The PDK used here is IHP SG13G2 with a modified .lib file: the timing, capacitance and power values were changed, while the .lef, .gds and wire RC files are unchanged. All results below are for the modified .lib, and differ from what the original PDK gives.

### src/rtl/adc_read_ad7476_if.sv
// Signal bundle between the AD7476 reader and its surroundings: the sample
// strobe/result side plus the three serial pins of the converter.
`timescale 1ns/1ps
interface adc_read_ad7476_if;
  logic        start;
  logic        sdata;
  logic        cs;
  logic        sclk;
  logic        busy;
  logic [11:0] adc;
  logic        valid;
  logic        frame_err;

  modport master (
    input  start, sdata,
    output cs, sclk, busy, adc, valid, frame_err
  );

  modport slave (
    output start, sdata,
    input  cs, sclk, busy, adc, valid, frame_err
  );
endinterface

### src/rtl/adc_read_ad7476.sv
// AD7476-class serial ADC reader: drives CS/SCLK, shifts in a 16-bit frame
// (4 leading zeros + D11..D0) and presents the 12-bit sample with a valid pulse.
`timescale 1ns/1ps
module adc_read_ad7476 #(
  parameter int SCLK_HALF    = 5,
  parameter int QUIET_CYCLES = 5
) (
  input  logic              clk,
  input  logic              rst_n,
  adc_read_ad7476_if.master bus
);

  localparam int CNT_W = $clog2(2 * SCLK_HALF + QUIET_CYCLES);
  localparam logic [CNT_W-1:0] HALF      = CNT_W'(SCLK_HALF);
  localparam logic [CNT_W-1:0] HALF_LAST = CNT_W'(SCLK_HALF - 1);
  localparam logic [CNT_W-1:0] PER_LAST  = CNT_W'(2 * SCLK_HALF - 1);
  localparam logic [CNT_W-1:0] QUIET_LAST = CNT_W'(QUIET_CYCLES - 1);

  typedef enum logic [1:0] {IDLE, LEAD, SHIFT, QUIET} state_t;

  state_t           state, state_nx;
  logic [CNT_W-1:0] cnt, cnt_nx;
  logic [3:0]       per, per_nx;

  logic             cs_q, sclk_q, busy_q, valid_q, frame_err_q;
  logic [11:0]      adc_q;
  logic             cs_nx, sclk_nx, busy_nx, valid_nx, capture;

  logic             sdata_p0, sdata_p1;
  logic [15:0]      shreg;

  // State register; cs/sclk/busy/valid are registered from their next values
  always_ff @(posedge clk or negedge rst_n) begin
    if (!rst_n) begin
      state       <= IDLE;
      cnt         <= '0;
      per         <= '0;
      cs_q        <= 1'b1;
      sclk_q      <= 1'b1;
      busy_q      <= 1'b0;
      valid_q     <= 1'b0;
      adc_q       <= '0;
      frame_err_q <= 1'b0;
    end else begin
      state   <= state_nx;
      cnt     <= cnt_nx;
      per     <= per_nx;
      cs_q    <= cs_nx;
      sclk_q  <= sclk_nx;
      busy_q  <= busy_nx;
      valid_q <= valid_nx;
      if (valid_nx) begin
        adc_q       <= shreg[11:0];
        frame_err_q <= |shreg[15:12];
      end
    end
  end

  // Next-state: cnt counts cycles within a phase, per counts SCLK periods
  always_comb begin
    state_nx = state;
    cnt_nx   = cnt;
    per_nx   = per;
    unique case (state)
      IDLE: begin
        if (bus.start) begin
          state_nx = LEAD;
          cnt_nx   = '0;
          per_nx   = '0;
        end
      end
      LEAD: begin
        if (cnt == HALF_LAST) begin
          state_nx = SHIFT;
          cnt_nx   = '0;
        end else begin
          cnt_nx = cnt + 1'b1;
        end
      end
      SHIFT: begin
        if (cnt == PER_LAST) begin
          cnt_nx = '0;
          if (per == 4'd15) state_nx = QUIET;
          else              per_nx   = per + 1'b1;
        end else begin
          cnt_nx = cnt + 1'b1;
        end
      end
      QUIET: begin
        if (cnt == QUIET_LAST) state_nx = IDLE;
        else                   cnt_nx   = cnt + 1'b1;
      end
    endcase
  end

  // Outputs; a bit is captured just before each falling edge (period 16 captures nothing)
  always_comb begin
    cs_nx    = 1'b1;
    sclk_nx  = 1'b1;
    busy_nx  = (state_nx != IDLE);
    valid_nx = (state == SHIFT) && (state_nx == QUIET);
    capture  = ((state == LEAD) && (state_nx == SHIFT)) ||
               ((state == SHIFT) && (cnt == PER_LAST) && (per != 4'd15));
    unique case (state_nx)
      LEAD:    cs_nx = 1'b0;
      SHIFT: begin
        cs_nx   = 1'b0;
        sclk_nx = (cnt_nx >= HALF);
      end
      default: ;
    endcase
  end

  // sdata is asynchronous: two-flop synchronizer ahead of the shift register
  always_ff @(posedge clk) begin
    sdata_p0 <= bus.sdata;
    sdata_p1 <= sdata_p0;
    if ((state == IDLE) && (state_nx == LEAD)) shreg <= '0;
    else if (capture)                          shreg <= {shreg[14:0], sdata_p1};
  end

  assign bus.cs        = cs_q;
  assign bus.sclk      = sclk_q;
  assign bus.busy      = busy_q;
  assign bus.valid     = valid_q;
  assign bus.adc       = adc_q;
  assign bus.frame_err = frame_err_q;

endmodule

### src/flat_wrapper.sv
// flat-port wrapper written by rule: the top's interface ports become plain ports
module adc_read_ad7476_flat 
#(
  parameter int SCLK_HALF    = 5,
  parameter int QUIET_CYCLES = 5
)
  (clk, rst_n, bus_start, bus_sdata, bus_cs, bus_sclk, bus_busy, bus_adc, bus_valid, bus_frame_err);
  adc_read_ad7476_if bus_i ();
  input  logic clk;
  input  logic rst_n;
  input wire logic [$bits(bus_i.start)-1:0] bus_start;
  input wire logic [$bits(bus_i.sdata)-1:0] bus_sdata;
  output wire logic [$bits(bus_i.cs)-1:0] bus_cs;
  output wire logic [$bits(bus_i.sclk)-1:0] bus_sclk;
  output wire logic [$bits(bus_i.busy)-1:0] bus_busy;
  output wire logic [$bits(bus_i.adc)-1:0] bus_adc;
  output wire logic [$bits(bus_i.valid)-1:0] bus_valid;
  output wire logic [$bits(bus_i.frame_err)-1:0] bus_frame_err;
  assign bus_i.start = bus_start;
  assign bus_i.sdata = bus_sdata;
  assign bus_cs = bus_i.cs;
  assign bus_sclk = bus_i.sclk;
  assign bus_busy = bus_i.busy;
  assign bus_adc = bus_i.adc;
  assign bus_valid = bus_i.valid;
  assign bus_frame_err = bus_i.frame_err;
  adc_read_ad7476 #(.SCLK_HALF(SCLK_HALF), .QUIET_CYCLES(QUIET_CYCLES)) u_core (.clk(clk), .rst_n(rst_n), .bus(bus_i));
endmodule
### config.mk
export PLATFORM = ihp-sg13g2
export DESIGN_NAME = adc_read_ad7476_flat
export DESIGN_NICKNAME = d
export VERILOG_FILES = /design/src/rtl/adc_read_ad7476_if.sv /design/src/rtl/adc_read_ad7476.sv /design/src/flat_wrapper.sv
export SDC_FILE = /design/constraint.sdc
export NUM_CORES = 1
export LEC_CHECK = 0
export ABC_AREA = 1
export BUFFER_PORTS_ARGS = -buffer_cell sg13g2_buf_2
export CORE_MARGIN = 24
export CORE_UTILIZATION = 58
export CTS_CLUSTER_DIAMETER = 60
export DETAILED_ROUTE_END_ITERATION = 16
export LIB_FILES = /design/modified/sg13g2_stdcell_typ_1p20V_25C.lib
export PLACE_DENSITY_LB_ADDON = 0.15
export SLEW_MARGIN = 20
export SYNTH_ARGS = -nofsm -noshare
export SYNTH_HDL_FRONTEND = slang
export SYNTH_SLANG_ARGS = --single-unit
export TNS_END_PERCENT = 1
### constraint.sdc
create_clock -name clk -period 1.2 [get_ports clk]
set_input_delay 0.18 -clock clk [delete_from_list [all_inputs] [get_ports clk]]
set_output_delay 0.18 -clock clk [all_outputs]
set_load 0.1 [all_outputs]
### ihp-sg13g2_excerpts/config.mk
# Excerpt of ihp-sg13g2/config.mk
# A value set with ?= is a default, which the design's own settings replace.
export DONT_USE_CELLS += \
sg13g2_lgcp_1 \
sg13g2_sighold \
sg13g2_slgcp_1 \
sg13g2_dfrbp_2
export IO_PLACER_V ?= Metal2
export IO_PLACER_H ?= Metal3
export MIN_ROUTING_LAYER    ?= Metal2
export MAX_ROUTING_LAYER    ?= Metal5
### ihp-sg13g2_excerpts/tech.lef
# Excerpt of ihp-sg13g2/lef/sg13g2_tech.lef
LAYER Metal2
  TYPE ROUTING ;
  DIRECTION VERTICAL ;
  PITCH 0.48 ;
  WIDTH 0.20 ;
END Metal2
LAYER Metal3
  TYPE ROUTING ;
  DIRECTION HORIZONTAL ;
  PITCH 0.42 ;
  WIDTH 0.20 ;
END Metal3
LAYER Metal4
  TYPE ROUTING ;
  DIRECTION VERTICAL ;
  PITCH 0.48 ;
  WIDTH 0.20 ;
END Metal4
LAYER Metal5
  TYPE ROUTING ;
  DIRECTION HORIZONTAL ;
  PITCH 0.42 ;
  WIDTH 0.20 ;
END Metal5
# Excerpt of ihp-sg13g2/lef/sg13g2_stdcell.lef
SITE CoreSite
  CLASS CORE ;
  SIZE 0.48 BY 3.78 ;
END CoreSite
### ihp-sg13g2_excerpts/setRC.tcl
# Excerpt of ihp-sg13g2/setRC.tcl
# kohm/um and pF/um, for estimates until the routed wires are extracted.
set_layer_rc -layer Metal2 -resistance 2.53519E-03 -capacitance 1.69121E-04
set_layer_rc -layer Metal3 -resistance 1.54329E-03 -capacitance 1.82832E-04
set_layer_rc -layer Metal4 -resistance 6.31424E-04 -capacitance 1.66454E-04
set_layer_rc -layer Metal5 -resistance 6.84051E-04 -capacitance 8.57431E-05
set_wire_rc -signal -resistance 2.07259E-03 -capacitance 1.73072E-04
set_wire_rc -clock -resistance 2.48603E-03 -capacitance 1.44812E-04
### ihp-sg13g2_excerpts/modified/cells.lib
/* modified .lib (not the original values) */
/* An excerpt, not the whole library; the values are the modified ones that the flow read. Cells:
   for some kinds of gate, the type with the most instances after synthesis of run 1. Some cells of
   the worst setup path after layout of run 1 are included. Delay tables are given for some arcs of
   that path, cut to the rows and columns near its slews and loads. Further tables are examples,
   with their first few index points only. Other cells, attributes and tables are omitted. */
/* /design/modified/sg13g2_stdcell_typ_1p20V_25C.lib (modified) */
library (sg13g2_stdcell_typ_1p20V_25C) {
  delay_model : table_lookup;
  capacitive_load_unit (1,pf);
  leakage_power_unit : "1pW";
  time_unit : "1ns";
  voltage_unit : "1V";
  input_threshold_pct_fall : 50;
  input_threshold_pct_rise : 50;
  nom_voltage : 1.2;
  output_threshold_pct_fall : 50;
  output_threshold_pct_rise : 50;
  slew_lower_threshold_pct_fall : 20;
  slew_lower_threshold_pct_rise : 20;
  slew_upper_threshold_pct_fall : 80;
  slew_upper_threshold_pct_rise : 80;
  power_lut_template (POWER_7x7ds1) {
    variable_1 : input_transition_time;
    variable_2 : total_output_net_capacitance;
  }
  lu_table_template (TIMING_DELAY_7x7ds1) {
    variable_1 : input_net_transition;
    variable_2 : total_output_net_capacitance;
  }
  power_lut_template (passive_POWER_7x1ds1) {
    variable_1 : input_transition_time;
  }
  cell (sg13g2_a21oi_1) {
    area : 9.072;
    cell_leakage_power : 61.8176;
    pin (Y) {
      direction : "output";
      function : "!((A1*A2)+B1)";
      max_capacitance : 0.3;
      timing () {
        related_pin : "A1";
        timing_sense : negative_unate;
        timing_type : combinational;
        cell_rise (TIMING_DELAY_7x7ds1) {
          index_1 ("0.0186, 0.0966, 0.174");
          index_2 ("0.001, 0.0234");
          values ( \
            "0.0384664, 0.146536", \
            "0.0595712, 0.173153", \
            "0.071124, 0.195531" \
          );
        }
      }
      internal_power () {
        related_pin : "B1";
        rise_power (POWER_7x7ds1) {
          index_1 ("0.0186, 0.0966");
          index_2 ("0.001, 0.0234");
          values ( \
            "0.00116853, 0.00140168", \
            "0.00113756, 0.00127201" \
          );
        }
      }
    }
    pin (A1) {
      direction : "input";
      capacitance : 0.00379754;
      rise_capacitance : 0.00376226;
      fall_capacitance : 0.00383282;
    }
    pin (A2) {
      direction : "input";
      capacitance : 0.00384236;
      rise_capacitance : 0.00390073;
      fall_capacitance : 0.00378398;
    }
    pin (B1) {
      direction : "input";
      capacitance : 0.00362665;
      rise_capacitance : 0.00371549;
      fall_capacitance : 0.00353782;
    }
  }
  cell (sg13g2_buf_1) {
    area : 7.2576;
    pin (X) {
      direction : "output";
      function : "A";
      max_capacitance : 0.3;
      timing () {
        related_pin : "A";
        timing_sense : positive_unate;
        timing_type : combinational;
        cell_rise (TIMING_DELAY_7x7ds1) {
          index_1 ("0.174, 0.3294");
          index_2 ("0.001, 0.0234, 0.039, 0.0648");
          values ( \
            "0.134924, 0.222013, 0.278646, 0.372163", \
            "0.17278, 0.263515, 0.320042, 0.413136" \
          );
        }
      }
    }
    pin (A) {
      direction : "input";
      capacitance : 0.00262553;
      rise_capacitance : 0.00265957;
      fall_capacitance : 0.0025915;
    }
  }
  cell (sg13g2_buf_8) {
    area : 23.5872;
    cell_leakage_power : 360.199;
    pin (X) {
      direction : "output";
      function : "A";
      max_capacitance : 2.4;
    }
    pin (A) {
      direction : "input";
      capacitance : 0.0099363;
      rise_capacitance : 0.0101023;
      fall_capacitance : 0.00977036;
    }
  }
  cell (sg13g2_dfrbpq_1) {
    area : 48.9888;
    cell_leakage_power : 336.941;
    pin (Q) {
      direction : "output";
      function : "IQ";
      max_capacitance : 0.3;
      timing () {
        related_pin : "CLK";
        timing_sense : non_unate;
        timing_type : rising_edge;
        cell_rise (TIMING_DELAY_7x7ds1) {
          index_1 ("0.0186, 0.0966, 0.174");
          index_2 ("0.0234, 0.039, 0.0648");
          values ( \
            "0.166167, 0.198654, 0.252556", \
            "0.194776, 0.227351, 0.280984", \
            "0.213938, 0.246503, 0.300129" \
          );
        }
      }
    }
    pin (CLK) {
      direction : "input";
      capacitance : 0.00321283;
      rise_capacitance : 0.00344445;
      fall_capacitance : 0.00294261;
      internal_power () {
        rise_power (passive_POWER_7x1ds1) {
          index_1 ("0.0186, 0.0966, 0.174");
          values ( \
            "0.0110468, 0.0106605, 0.0106869" \
          );
        }
      }
    }
    pin (D) {
      direction : "input";
      capacitance : 0.00164676;
      rise_capacitance : 0.00163505;
      fall_capacitance : 0.00165848;
    }
    pin (RESET_B) {
      direction : "input";
      capacitance : 0.00590053;
      rise_capacitance : 0.00591204;
      fall_capacitance : 0.00589092;
    }
    ff (IQ,IQN) {
      clear : "RESET_B'";
      clocked_on : "CLK";
      next_state : "D";
    }
  }
  cell (sg13g2_inv_1) {
    area : 5.4432;
    cell_leakage_power : 34.0217;
    pin (Y) {
      direction : "output";
      function : "!(A)";
      max_capacitance : 0.3;
      timing () {
        related_pin : "A";
        timing_sense : negative_unate;
        timing_type : combinational;
        cell_fall (TIMING_DELAY_7x7ds1) {
          index_1 ("0.0186, 0.0966, 0.174");
          index_2 ("0.001, 0.0234");
          values ( \
            "0.015907, 0.0577186", \
            "0.0317474, 0.09428", \
            "0.0403254, 0.121516" \
          );
        }
      }
    }
    pin (A) {
      direction : "input";
      capacitance : 0.00321154;
      rise_capacitance : 0.0032695;
      fall_capacitance : 0.0031536;
    }
  }
  cell (sg13g2_nand2_1) {
    area : 7.2576;
    cell_leakage_power : 34.1232;
    pin (Y) {
      direction : "output";
      function : "!(A*B)";
      max_capacitance : 0.3;
      timing () {
        related_pin : "A";
        timing_sense : negative_unate;
        timing_type : combinational;
        cell_fall (TIMING_DELAY_7x7ds1) {
          index_1 ("0.0186, 0.0966");
          index_2 ("0.001, 0.0234");
          values ( \
            "0.0289433, 0.119176", \
            "0.050814, 0.158975" \
          );
        }
      }
    }
    pin (A) {
      direction : "input";
      capacitance : 0.00366513;
      rise_capacitance : 0.0037181;
      fall_capacitance : 0.00361216;
    }
    pin (B) {
      direction : "input";
      capacitance : 0.00378221;
      rise_capacitance : 0.00393196;
      fall_capacitance : 0.00363245;
    }
  }
  cell (sg13g2_nor2_1) {
    area : 7.2576;
    cell_leakage_power : 44.7787;
    pin (Y) {
      direction : "output";
      function : "!(A+B)";
      max_capacitance : 0.3;
      internal_power () {
        related_pin : "B";
        rise_power (POWER_7x7ds1) {
          index_1 ("0.0186, 0.0966");
          index_2 ("0.001, 0.0234, 0.039");
          values ( \
            "0.00176056, 0.00208986, 0.00209184", \
            "0.00169482, 0.00189022, 0.00191822" \
          );
        }
      }
    }
    pin (A) {
      direction : "input";
      capacitance : 0.00325353;
      rise_capacitance : 0.00322303;
      fall_capacitance : 0.00328402;
    }
    pin (B) {
      direction : "input";
      capacitance : 0.00312339;
      rise_capacitance : 0.00320226;
      fall_capacitance : 0.00304451;
    }
  }
  cell (sg13g2_nor3_1) {
    area : 9.072;
    pin (Y) {
      direction : "output";
      function : "!(A+B+C)";
      max_capacitance : 0.3;
      timing () {
        related_pin : "B";
        timing_sense : negative_unate;
        timing_type : combinational;
        cell_fall (TIMING_DELAY_7x7ds1) {
          index_1 ("0.0186, 0.0966, 0.174");
          index_2 ("0.001, 0.0234");
          values ( \
            "0.0218882, 0.0614486", \
            "0.0444242, 0.098732", \
            "0.0571088, 0.126964" \
          );
        }
      }
    }
    pin (A) {
      direction : "input";
      capacitance : 0.00322175;
      rise_capacitance : 0.00317804;
      fall_capacitance : 0.00326545;
    }
    pin (B) {
      direction : "input";
      capacitance : 0.00323382;
      rise_capacitance : 0.00322354;
      fall_capacitance : 0.00324411;
    }
    pin (C) {
      direction : "input";
      capacitance : 0.00310167;
      rise_capacitance : 0.00318451;
      fall_capacitance : 0.00301883;
    }
  }
  cell (sg13g2_nor3_2) {
    area : 16.3296;
    pin (Y) {
      direction : "output";
      function : "!(A+B+C)";
      max_capacitance : 0.6;
      timing () {
        related_pin : "C";
        timing_sense : negative_unate;
        timing_type : combinational;
        cell_rise (TIMING_DELAY_7x7ds1) {
          index_1 ("0.0186, 0.0966");
          index_2 ("0.001, 0.0468");
          values ( \
            "0.0370383, 0.202821", \
            "0.0556219, 0.226271" \
          );
        }
      }
    }
    pin (A) {
      direction : "input";
      capacitance : 0.00616287;
      rise_capacitance : 0.00609248;
      fall_capacitance : 0.00623325;
    }
    pin (B) {
      direction : "input";
      capacitance : 0.00615443;
      rise_capacitance : 0.00615266;
      fall_capacitance : 0.00615618;
    }
    pin (C) {
      direction : "input";
      capacitance : 0.00596188;
      rise_capacitance : 0.00614517;
      fall_capacitance : 0.00577858;
    }
  }
  cell (sg13g2_or4_1) {
    area : 14.5152;
    cell_leakage_power : 53.3669;
    pin (X) {
      direction : "output";
      function : "(A+B+C+D)";
      max_capacitance : 0.3;
      timing () {
        related_pin : "A";
        timing_sense : positive_unate;
        timing_type : combinational;
        cell_rise (TIMING_DELAY_7x7ds1) {
          index_1 ("0.0186, 0.0966");
          index_2 ("0.001, 0.0234, 0.039");
          values ( \
            "0.0830865, 0.168745, 0.223092", \
            "0.136075, 0.221545, 0.275911" \
          );
        }
      }
    }
    pin (A) {
      direction : "input";
      capacitance : 0.00266549;
      rise_capacitance : 0.00267905;
      fall_capacitance : 0.00265192;
    }
    pin (B) {
      direction : "input";
      capacitance : 0.00257206;
      rise_capacitance : 0.00260822;
      fall_capacitance : 0.00253592;
    }
    pin (C) {
      direction : "input";
      capacitance : 0.00253832;
      rise_capacitance : 0.00259083;
      fall_capacitance : 0.00248582;
    }
    pin (D) {
      direction : "input";
      capacitance : 0.00245376;
      rise_capacitance : 0.00256117;
      fall_capacitance : 0.00234635;
    }
  }
  cell (sg13g2_tiehi) {
    area : 7.2576;
    cell_leakage_power : 37.1623;
    pin (L_HI) {
      direction : "output";
      function : "1";
    }
  }
  cell (sg13g2_xnor2_1) {
    area : 14.5152;
    cell_leakage_power : 153.866;
    pin (Y) {
      direction : "output";
      function : "!(A^B)";
      max_capacitance : 0.3;
      timing () {
        related_pin : "A";
        timing_sense : non_unate;
        timing_type : combinational;
        cell_rise (TIMING_DELAY_7x7ds1) {
          index_1 ("0.0186, 0.0966");
          index_2 ("0.001, 0.0234, 0.039");
          values ( \
            "0.0718029, 0.246068, 0.364778", \
            "0.108158, 0.28853, 0.40772" \
          );
        }
      }
    }
    pin (A) {
      direction : "input";
      capacitance : 0.00556557;
      rise_capacitance : 0.00559843;
      fall_capacitance : 0.00553271;
    }
    pin (B) {
      direction : "input";
      capacitance : 0.00503743;
      rise_capacitance : 0.00505851;
      fall_capacitance : 0.00501634;
    }
  }
}
The following results are with the modified .lib, not the original.
The excerpt's cells in the synthesized netlist of run 1

Instances and area:

| cell type                     | count | total area (sq um) |
|---|---|---|
| dfrbpq_1                      | 45    | 2204.5 |
| nor2_1                        | 39    | 283.0 |
| nor3_1                        | 36    | 326.6 |
| inv_1                         | 35    | 190.5 |
| a21oi_1                       | 22    | 199.6 |
| nand2_1                       | 7     | 50.8 |
| buf_8                         | 3     | 70.8 |
| nor3_2                        | 3     | 49.0 |
| or4_1                         | 1     | 14.5 |
| xnor2_1                       | 1     | 14.5 |
| buf_1                         | 1     | 7.3 |
| tiehi                         | 1     | 7.3 |
| types not in the excerpt (10) | 40    | 395.5 |
| total                         | 234   | 3813.9 |

Cell delays on the worst setup path of the routed design of run 1

Extracted parasitics: loads include the wires, and delays are computed at the effective capacitance, not at the whole load.

Kind: register to register
Clock arrival at the launching flip-flop: 0.3137 ns

Arcs:

| cell type | pins     | transitions  | wire delay to the input (ns) | input slew (ns) | fanout | load (pF) | arc delay (ns) |
|---|---|---|---|---|---|---|---|
| dfrbpq_1  | CLK to Q | rise to rise | 0.0000                       | 0.0567          | 4      | 0.0244    | 0.1819 |
| inv_1     | A to Y   | rise to fall | 0.0004                       | 0.0786          | 2      | 0.0112    | 0.0543 |
| nor2_2    | B to Y   | fall to rise | 0.0000                       | 0.0407          | 2      | 0.0089    | 0.0499 |
| nand2_1   | A to Y   | rise to fall | 0.0000                       | 0.0449          | 2      | 0.0119    | 0.0832 |
| nor3_2    | C to Y   | fall to rise | 0.0001                       | 0.0771          | 8      | 0.0444    | 0.2110 |
| buf_1     | A to X   | rise to rise | 0.0007                       | 0.2434          | 6      | 0.0248    | 0.2453 |
| nor3_1    | B to Y   | rise to fall | 0.0003                       | 0.1407          | 1      | 0.0066    | 0.0673 |
| nor3_1    | B to Y   | fall to rise | 0.0001                       | 0.0429          | 1      | 0.0052    | 0.0931 |

Arrival: 1.3012 ns
Required time: 1.4220 ns
Setup slack: 0.1208 ns

The following results are with the modified .lib, not the original.
==> results of run 1 <==
-- final cells by class --
class	count	area (um^2)
Tie cell	18	131
Clock buffer	9	131
Multi-Input combinational cell	144	1280
Timing Repair Buffer	39	350
Sequential cell	45	2200
Fill cell	283	1780
Clock inverter	3	16.3
Inverter	37	205
-- cell usage in the layout, fill, tap and decap left out --
cell,synthesis,routed
nand2_2,3,3
buf_8,3,1
nand2_1,7,7
nor2_1,39,39
nand3_1,2,2
buf_1,1,14
or4_1,1,1
buf_4,2,9
nor3_1,36,36
nor2_2,7,7
xnor2_1,1,1
inv_2,2,2
dfrbpq_1,45,45
nor3_2,3,3
a21oi_1,22,22
nand2b_1,1,1
nor2b_1,20,20
a21o_1,1,1
inv_1,35,38
nor2b_2,1,1
dlygate4sd3_1,0,1
tiehi,1,18
buf_2,1,23
-- cell families (layout without fill, tap and decap cells) --
logic type             count (synthesis)  count (layout)  synth area share, %
other                                  1              18                0.190
AO/OA/AOI/OAI                         23              23                 5.57
XOR/XNOR                               1               1                0.381
AND/OR/NAND/NOR                      120             120                 27.6
buffers and inverters                 44              88                 8.42
flip-flops                            45              45                 57.8
-- flip-flops by register name, summed over array words and instances, names as in the netlist, 2 cells and up --
| name | count |
|---|---|
| u_core.bus.adc | 12 |
| u_core.cnt | 4 |
| u_core.state | 2 |
| u_core.per | 4 |
| u_core.shreg | 16 |
-- through the flow --
stage          worst slack [ps]  utilization [%]
5_1_grt                    11.5             70.8
6_report                    121             70.8
2_1_floorplan               269                -
3_3_place_gp                128             68.1
3_5_place_dp               90.4             68.1
4_1_cts                    75.5             70.8
-- how the worst min path moves through the flow --
| stage | startpoint | end | slack (ps) | depth (start not counted) |
|---|---|---|---|---|
| floorplan | u_core.sdata_p0$_DFF_P_ | u_core.sdata_p1$_DFF_P_ | 140 | 0 |
| CTS | rst_n | u_core.bus.busy$_DFF_PN0_ | 100 | 1 |
| global placement | u_core.sdata_p0$_DFF_P_ | u_core.sdata_p1$_DFF_P_ | 140 | 0 |
| global route | bus_start | u_core.cnt[3]$_DFF_PN0_ | 90 | 4 |
| finish | rst_n | u_core.bus.busy$_DFF_PN0_ | 110 | 1 |
| detailed placement | u_core.sdata_p0$_DFF_P_ | u_core.sdata_p1$_DFF_P_ | 140 | 0 |
-- routing by layer --
metal   global-route usage, %  part of all wire (%)  up-vias
Metal1                      -                     -      878
Metal2                   12.4                    53      645
Metal3                   7.77                    45       26
Metal4                      0                   2.0        0
Metal5                      0                     0        -
-- report_power, final --
group | switching, mW | total (mW) | internal, mW
clock | 0.342 | 0.568 | 0.226
sequential | 0.197 | 2.70 | 2.50
combinational | 0.653 | 0.967 | 0.314
-- timing repair --
action,in CTS,in global routing
hold buffers,1,0
endpoints found under the setup margin,0,6
setup buffers,0,0
gates resized for setup,0,1
endpoints found under the hold margin,1,0
-- worst register-to-register path, stage delays in order, from the launching register on --
cell      delay (ps)
dfrbpq_1         180
inv_1             50
nor2_2            50
nand2_1           80
nor3_2           210
buf_1            250
nor3_1            70
nor3_1            90
==> reports/qor.csv, run 1 <==
stage,metric,value,unit
status,outcome,completed,
timing,headroom to the max-slew limit,88.4,%
synth,top-count cell post-synth,dfrbpq_1,
place,PortBufs,20,
setup_path,slowest CP cell,buf_1,
detailed_routing,starting DRC count in detailed routing,86,
clocking,H-tree depth,3,
synth,Synth top area share,57.8,%
setup_path,Worst Path Max Fanout,8,
setup_path,stages on the worst setup path,7,
timing,Final Critical Period,1080,ps
detailed_routing,WL Metal4,110,um
setup_path,crit-path most repeated cell,nor3_1,
global_route,first-pass GRT wire length,8960,um
floorplan,# rows,20,
synth,Post-Syn Area,3810,um^2
detailed_routing,vias after detailed routing,1549,
clocking,clock latency at the later pin of the worst-skew pair,320,ps
clocking,Root Buffer,buf_4,
setup_path,Startpoint Class,flip-flop,
global_route,GRT Total Usage,4.91,%
power,Total Power,4.23,mW
timing,Hold WS,110,ps
timing,RSZ-0062 raised after global routing,no,
synth,Netlist cell types,22,
final_layout,area grow syn2layout,13.2,%
synth,"Seq/Total Area, Yosys",57.8,%
synth,number of synthesized register bits,45,
final_layout,"Net count, final",298,
clocking,CTS tree,built,
timing,Tcrit/Tclk final,89.9,%
global_route,antenna violations before repair,0,
detailed_routing,WL final,5460,um
setup_path,Buf/Inv on CP,2,
setup_path,biggest cell delay along the critical path,250,ps
synth,Avg Synthesized Cell Area,16.3,um^2
detailed_routing,Metal3 wire length,2450,um
synth,Most used DFF post-synth,dfrbpq_1,
min_path,Worst Hold Class,primary input to asynchronous set/reset pin,
timing,setup tns final,0,ps
detailed_routing,DR pass1 iterations,4,
clocking,Worst-path clk slew,70,ps
setup_path,FF-to-FF End,u_core.shreg[13]$_SDFFE_PP0P_,
synth,Synth area leaders,"dfrbpq_1 (58%), nor3_1 (8.6%), nor2_1 (7.4%)",
place,GP Congestion,0.468,
detailed_routing,WL Metal2,2900,um
floorplan,TAP cells,0,
setup_path,critical path class,flip-flop to flip-flop,
detailed_routing,average via count per standard cell,5.25,
detailed_routing,DR WL/cell,18.5,um
final_layout,final std cells w/o fill,295,
setup_path,critical-path cell list,inv_1 > nor2_2 > nand2_1 > nor3_2 > buf_1 > nor3_1 > nor3_1,
synth,Yosys warning total,1,
place,Placed Instances,282,
synth,most instantiated cells after synthesis,"dfrbpq_1 (45), nor2_1 (39), nor3_1 (36)",
setup_path,Worst setup EP type,flip-flop,
power,pwr/cell area,980,nW/um^2
detailed_routing,Residual DRC,0,
setup_path,Worst EP required,1420,ps
final_layout,number of inserted diodes,0,
detailed_routing,Final ANT Viol Nets,0,
global_route,GRT Residual Overflow,0,
timing,FMAX,927,MHz
job,Max-cap violations,0,
floorplan,core area,6100,um^2
final_layout,ratio of cells with drive above 1 in the final layout,16.6,%
power,Worst VDD drop,8.05,mV
floorplan,Die X,129,um
setup_path,CP arrival,1300,ps
setup_path,R2R Path Start,u_core.cnt[2]$_DFF_PN0_,
floorplan,num ports,21,
timing,Worst-Margin Slew,291,ps
global_route,largest net degree at the start of global routing,9,
clocking,Max clock buf depth,2,
synth,Yosys top cell by area,dfrbpq_1,
timing,"Setup violations, final",0,
setup_path,Setup crit end,u_core.shreg[13]$_SDFFE_PP0P_,
setup_path,Critical Path Start,u_core.cnt[2]$_DFF_PN0_,
timing,clock skew,8.25,ps
timing,pins over their fanout limit,0,
setup_path,Top delay family on crit path,simple AND/OR/NAND/NOR gates,
global_route,vias in the first global route,1547,
timing,Pins Over Slew Limit,0,
clocking,clk sinks,45,
floorplan,die height,129,um
synth,Gate Count Post-Synth,234,
place,DP Area,4150,um^2
timing,Hold Fails Final Rpt,0,
place,HPWL Detailed,4280,um
power,static leakage,82.5,nW
floorplan,Initial Util,62.6,%
final_layout,Post-Layout Inst Area,4320,um^2
floorplan,DIE AREA,16700,um^2
setup_path,"setup slack, reg-to-reg",120,ps
clocking,CTS Buf Count,9,
setup_path,worst r2r path cells,7,
Power figures use the tool's default switching activity.
==> run 2, diff against run 1 <==
- clock period: 1.2 -> 1.35 ns (I/O delays scaled with it)
The following results are with the modified .lib, not the original.
==> run 2 against run 1 <==
  * Routed wire length up 7.0%
  * Clock skew down 0.89 ps
  * Combinational power down 12%
  * Fmax down 6.0%
  * Critical path depth unchanged
  * First-iteration DRC count down 8.1%
  * Global-route usage up 0.23 points
  * Sequential share of layout area up 0.37 points
  * Flip-flop and latch count unchanged
  * Core utilization down 0.51 points
  * Via count up 2.7%
  * Largest power group unchanged
  * Highest routed layer unchanged
==> reports/qor.csv, run 2 (synthesized netlist as in run 1, its figures left out) <==
stage,metric,value,unit,change
status,outcome,completed,,unchanged
floorplan,die height,129,um,unchanged
setup_path,CP arrival,1360,ps,was 1300 ps
power,pwr/cell area,880,nW/um^2,was 980 nW/um^2
timing,RSZ-0062 raised after global routing,no,,unchanged
timing,Pins Over Slew Limit,0,,unchanged
floorplan,Initial Util,62.6,%,unchanged
detailed_routing,Residual DRC,0,,unchanged
global_route,GR Util Metal3,8.25,%,was 7.77%
timing,Hold Fails Final Rpt,0,,unchanged
power,Total Power,3.77,mW,was 4.23 mW
timing,clock skew,7.35,ps,was 8.25 ps
timing,setup tns final,0,ps,unchanged
setup_path,R2R Path Start,u_core.cnt[0]$_DFF_PN0_,,was u_core.cnt[2]$_DFF_PN0_
global_route,vias in the first global route,1567,,was 1547
detailed_routing,DR pass1 iterations,4,,unchanged
clocking,Post-CTS Resized,0,,unchanged
global_route,GRT Total Usage,5.14,%,was 4.91%
global_route,routing usage on Metal2,12.8,%,was 12.4%
clocking,Root Buffer,buf_4,,unchanged
floorplan,core area,6100,um^2,unchanged
final_layout,Largest Register,u_core.shreg,,unchanged
timing,headroom to the max-slew limit,88.8,%,was 88.4%
floorplan,DIE AREA,16700,um^2,unchanged
setup_path,critical path class,flip-flop to flip-flop,,unchanged
setup_path,Critical Path Start,u_core.cnt[0]$_DFF_PN0_,,was u_core.cnt[2]$_DFF_PN0_
final_layout,"Net count, final",296,,was 298
detailed_routing,vias after detailed routing,1591,,was 1549
final_layout,"commonest non-fill, non-tap cell in the layout",dfrbpq_1,,unchanged
job,Max-cap violations,0,,unchanged
setup_path,Worst setup EP type,flip-flop,,unchanged
global_route,GRT Residual Overflow,0,,unchanged
power,Worst VDD drop,6.75,mV,was 8.05 mV
min_path,Worst Hold Class,primary input to flip-flop,,was primary input to asynchronous set/reset pin
setup_path,Worst EP required,1560,ps,was 1420 ps
clocking,CTS Buf Count,9,,unchanged
min_path,Hold Path Origin,bus_start,,
setup_path,Buf/Inv on CP,2,,unchanged
global_route,GRT Metal4 Usage,0,%,unchanged
setup_path,Top delay family on crit path,simple AND/OR/NAND/NOR gates,,unchanged
final_layout,Reg area,2200,um^2,unchanged
floorplan,TAP cells,0,,unchanged
timing,Final Critical Period,1150,ps,was 1080 ps
timing,pins over their fanout limit,0,,unchanged
final_layout,FILL cells,282,,was 283
timing,FMAX,871,MHz,was 927 MHz
final_layout,Largest register FFs,16,,unchanged
clocking,Max clock buf depth,2,,unchanged
final_layout,most frequent cells in the layout,"dfrbpq_1 (45), nor2_1 (39), inv_1 (38), nor3_1 (36), buf_2 (23)",,unchanged
detailed_routing,WL final,5840,um,was 5460 um
setup_path,Startpoint Class,flip-flop,,unchanged
final_layout,Layout Utilization,70.3,%,was 70.8%
setup_path,FF-to-FF End,u_core.shreg[13]$_SDFFE_PP0P_,,unchanged
setup_path,biggest cell delay along the critical path,290,ps,was 250 ps
global_route,first-pass GRT wire length,9280,um,was 8960 um
timing,Tcrit/Tclk final,85.0,%,was 89.9%
clocking,postcts setup bufs,0,,unchanged
setup_path,slowest CP cell,buf_1,,unchanged
setup_path,crit-path most repeated cell,nor3_1,,unchanged
clocking,H-tree depth,3,,unchanged
detailed_routing,starting DRC count in detailed routing,79,,was 86
final_layout,area grow syn2layout,12.4,%,was 13.2%
setup_path,stages on the worst setup path,7,,unchanged
clocking,clock latency at the later pin of the worst-skew pair,320,ps,about the same
floorplan,# rows,20,,unchanged
setup_path,Setup crit end,u_core.shreg[13]$_SDFFE_PP0P_,,unchanged
place,GP Congestion,0.466,,was 0.468
setup_path,Worst Path Max Fanout,7,,was 8
timing,"Setup violations, final",0,,unchanged
timing,Worst-Margin Slew,282,ps,was 291 ps
floorplan,Die X,129,um,unchanged
floorplan,num ports,21,,unchanged
final_layout,Multi-input gate area,1280,um^2,unchanged
global_route,largest net degree at the start of global routing,9,,unchanged
clocking,clk sinks,45,,unchanged
clocking,CTS tree,built,,unchanged
global_route,layer with the highest usage,Metal2,,unchanged
setup_path,critical-path cell list,nand2_2 > nor2_2 > inv_1 > nor3_2 > buf_1 > nor3_1 > nor3_1,,was inv_1 > nor2_2 > nand2_1 > nor3_2 > buf_1 > nor3_1 > nor3_1
place,PortBufs,20,,unchanged
place,HPWL Detailed,4310,um,was 4280 um
detailed_routing,Final ANT Viol Nets,0,,unchanged
detailed_routing,average via count per standard cell,5.43,,was 5.25
final_layout,ratio of cells with drive above 1 in the final layout,16.4,%,was 16.6%
final_layout,number of inserted diodes,0,,unchanged
timing,Hold WS,153,ps,was 110 ps
setup_path,"setup slack, reg-to-reg",200,ps,was 120 ps
detailed_routing,DR WL/cell,19.9,um,was 18.5 um
clocking,Worst-path clk slew,70,ps,about the same
power,static leakage,83.9,nW,was 82.5 nW
global_route,antenna violations before repair,0,,unchanged
setup_path,worst r2r path cells,7,,unchanged
run 2: changes by cell type in the layout (fill, tap and decap cells not counted):
cell / before / now
buf_1: 14 / 13
buf_8: 1 / 0
run 2: cell type report:
class                           count  area share, %
Clock inverter                      3          0.381
Sequential cell                    45           51.4
Clock buffer                        9           3.05
Inverter                           37           4.78
Multi-Input combinational cell    144           29.9
Tie cell                           18           3.05
Timing Repair Buffer               37           7.45
run 2: per-stage QoR:
stage	area (um^2)	instances	worst slack [ps]
after global routing	4290	293	102
after floorplan	3940	251	419
final	4290	293	202
after detailed placement	4120	280	253
after CTS	4290	293	196
after global placement	4120	280	270
run 2: how the worst min path moves through the flow:
| stage | end | slack, ps | cells past startpoint |
|---|---|---|---|
| after global placement | u_core.sdata_p1$_DFF_P_ | 140 | 0 |
| after CTS | u_core.cnt[3]$_DFF_PN0_ | 140 | 4 |
| after global routing | u_core.per[1]$_DFFE_PN0P_ | 150 | 1 |
| final | u_core.cnt[3]$_DFF_PN0_ | 150 | 4 |
| after detailed placement | u_core.sdata_p1$_DFF_P_ | 140 | 0 |
| after floorplan | u_core.sdata_p1$_DFF_P_ | 140 | 0 |
run 2: power breakdown:
part           total (mW)  internal (mW)  switching, mW
combinational       0.852          0.272          0.580
sequential           2.40           2.22          0.181
clock               0.518          0.201          0.316
total                3.77           2.69           1.08
run 2: timing repair:
action                     in CTS  in global routing
hold buffers                    1                  0
hold endpoints to repair        1                  0
setup endpoints to repair       0                  0
run 2: routing by layer:
metal / wire, um / vias to the layer above / share of wire, %
Metal5: 0 / - / 0
Metal4: 93 / 0 / 1.6
Metal3: 2600 / 28 / 44
Metal2: 3150 / 688 / 54
Metal1: - / 875 / -
run 2: worst register-to-register path, stage by stage (launching register included):
cell      delay (ps)
dfrbpq_1         200
nand2_2           90
nor2_2            60
inv_1             30
nor3_2           180
buf_1            290
nor3_1            80
nor3_1           100
==> run 3, diff against run 2 <==
- CELL_PAD_IN_SITES_DETAIL_PLACEMENT: default -> 0
- CELL_PAD_IN_SITES_GLOBAL_PLACEMENT: default -> 1
- CORE_UTILIZATION: 58 -> 46
- clock period: 1.35 -> 1.2 ns (I/O delays scaled with it)
The following results are with the modified .lib, not the original.
==> run 3 against run 2 <==
  * Final area up 0.59%
  * Global-route usage is 0.59 points lower
  * Non-clock buffer count is 2 higher
==> reports/qor.csv, run 3 (synthesized netlist as in run 1, its figures left out) <==
stage,metric,value,unit,change
timing,FMAX,965,MHz,was 871 MHz
setup_path,worst r2r path cells,7,,unchanged
place,HPWL Detailed,4450,um,was 4310 um
setup_path,"setup slack, reg-to-reg",160,ps,was 200 ps
power,pwr/cell area,984,nW/um^2,was 880 nW/um^2
detailed_routing,DR pass1 iterations,4,,unchanged
timing,Pins Over Slew Limit,0,,unchanged
timing,"Setup violations, final",0,,unchanged
floorplan,die height,139,um,was 129 um
global_route,first-pass GRT wire length,9790,um,was 9280 um
final_layout,"Net count, final",298,,was 296
final_layout,FILL cells,460,,was 282
timing,Worst-Margin Slew,324,ps,was 282 ps
timing,Tcrit/Tclk final,86.3,%,was 85.0%
clocking,Root Buffer,buf_4,,unchanged
clocking,CTS tree,built,,unchanged
detailed_routing,average via count per standard cell,5.25,,was 5.43
min_path,hold depth,4,,unchanged
place,PortBufs,20,,unchanged
final_layout,number of inserted diodes,0,,unchanged
place,GP Congestion,0.478,,was 0.466
setup_path,Critical Path Start,u_core.cnt[0]$_DFF_PN0_,,unchanged
timing,setup tns final,0,ps,unchanged
timing,pins over their fanout limit,0,,unchanged
clocking,Max clock buf depth,2,,unchanged
global_route,GRT Total Usage,4.55,%,was 5.14%
clocking,postcts setup bufs,0,,unchanged
setup_path,critical path class,flip-flop to flip-flop,,unchanged
clocking,clock latency at the later pin of the worst-skew pair,320,ps,about the same
floorplan,num ports,21,,unchanged
global_route,antenna violations before repair,0,,unchanged
timing,RSZ-0062 raised after global routing,no,,unchanged
floorplan,Die X,139,um,was 129 um
timing,Final Critical Period,1040,ps,was 1150 ps
final_layout,most frequent cells in the layout,"dfrbpq_1 (45), nor2_1 (39), inv_1 (38), nor3_1 (36), buf_2 (25)",,"was dfrbpq_1 (45), nor2_1 (39), inv_1 (38), nor3_1 (36), buf_2 (23)"
clocking,clk sinks,45,,unchanged
setup_path,CP arrival,1260,ps,was 1360 ps
final_layout,ratio of cells with drive above 1 in the final layout,17.3,%,was 16.4%
floorplan,TAP cells,0,,unchanged
detailed_routing,Residual DRC,0,,unchanged
final_layout,area grow syn2layout,13.1,%,was 12.4%
setup_path,Startpoint Class,flip-flop,,unchanged
clocking,H-tree depth,3,,unchanged
power,Worst VDD drop,5.93,mV,was 6.75 mV
timing,headroom to the max-slew limit,87.1,%,was 88.8%
global_route,largest net degree at the start of global routing,9,,unchanged
floorplan,core area,7890,um^2,was 6100 um^2
floorplan,Initial Util,48.4,%,was 62.6%
timing,Final WS setup,164,ps,was 202 ps
global_route,vias in the first global route,1604,,was 1567
setup_path,R2R Path Start,u_core.cnt[0]$_DFF_PN0_,,unchanged
global_route,GRT Residual Overflow,0,,unchanged
power,static leakage,149,nW,was 83.9 nW
final_layout,Largest Register,u_core.shreg,,unchanged
clocking,CTS Buf Count,9,,unchanged
status,outcome,completed,,unchanged
clocking,Worst-path clk slew,60,ps,was 70 ps
detailed_routing,Final ANT Viol Nets,0,,unchanged
floorplan,DIE AREA,19300,um^2,was 16700 um^2
setup_path,Worst Path Max Fanout,8,,was 7
setup_path,Worst setup EP type,flip-flop,,unchanged
final_layout,"commonest non-fill, non-tap cell in the layout",dfrbpq_1,,unchanged
timing,clock skew,4.90,ps,was 7.35 ps
detailed_routing,WL final,5840,um,about the same
job,Max-cap violations,0,,unchanged
min_path,Hold Path Origin,bus_start,,unchanged
floorplan,# rows,23,,was 20
place,Place WS,142,ps,was 253 ps
setup_path,FF-to-FF End,u_core.shreg[6]$_SDFFE_PP0P_,,was u_core.shreg[13]$_SDFFE_PP0P_
timing,Hold Fails Final Rpt,0,,unchanged
detailed_routing,vias after detailed routing,1550,,was 1591
min_path,Hold EP,u_core.cnt[3]$_DFF_PN0_,,unchanged
setup_path,Worst EP required,1420,ps,was 1560 ps
final_layout,Largest register FFs,16,,unchanged
detailed_routing,starting DRC count in detailed routing,72,,was 79
detailed_routing,DR WL/cell,19.8,um,was 19.9 um
min_path,Worst Hold Class,primary input to flip-flop,,unchanged
==> run 3: cell count changes in the layout (fill, tap and decap cells not counted), sizes merged <==
cell / change
buf: +2
==> run 3: critical path, cell delays in order (launching register included) <==
cell and delay (ps):
dfrbpq_1 210, nand2_2 100, nor2_2 70, inv_1 40, nor3_2 130, buf_1 250
nor3_1 60, nor3_1 90
==> run 3: report_power, final <==
group | internal [mW] | switching [mW]
sequential | 2.50 | 0.204
combinational | 0.315 | 0.636
clock | 0.227 | 0.365
==> run 3: what timing repair did <==
| action | CTS | global route |
|---|---|---|
| hold buffers | 1 | 0 |
| hold endpoints to repair | 1 | 0 |
| setup endpoints to repair | 0 | 5 |
| gates resized for setup | 0 | 2 |
==> run 3: final cells by class <==
cell class,count,area (um^2),area share (%)
flip-flops and latches,45,2200,51.1
multi-input cells,144,1280,29.7
repair buffers,39,345,7.99
inverters,37,205,4.75
clock buffers,9,131,3.03
tie cells,18,131,3.03
clock inverters,3,16.3,0.379
==> run 3: metrics by stage <==
stage | util, % | cells | cell area (um^2) | hold WS (ps) | power, mW
after floorplan | - | 251 | 3940 | 137 | 3.47
after global placement | 52.6 | 282 | 4150 | 143 | 3.70
after detailed placement | 52.6 | 282 | 4150 | 144 | 3.70
after CTS | 54.6 | 295 | 4310 | 98.8 | 4.28
after global routing | 54.7 | 295 | 4310 | 92.5 | 4.49
final | 54.7 | 295 | 4310 | 103 | 4.25
==> run 3: worst max path at each step <==
stage	endpoint	slack, ps	depth (start not counted)
after floorplan	u_core.shreg[2]$_SDFFE_PP0P_	270	8
after global placement	u_core.bus.adc[3]$_DFFE_PN0P_	130	8
after detailed placement	u_core.bus.adc[2]$_DFFE_PN0P_	140	7
after CTS	u_core.bus.adc[2]$_DFFE_PN0P_	120	7
after global routing	u_core.shreg[6]$_SDFFE_PP0P_	40	7
final	u_core.shreg[6]$_SDFFE_PP0P_	160	7
==> run 3: per-layer routing <==
layer	wire length, um	vias to the layer above	track usage, %
Metal1	-	873	-
Metal5	0	-	0
Metal2	3100	656	11.7
Metal4	141	0	0
Metal3	2600	21	7.04
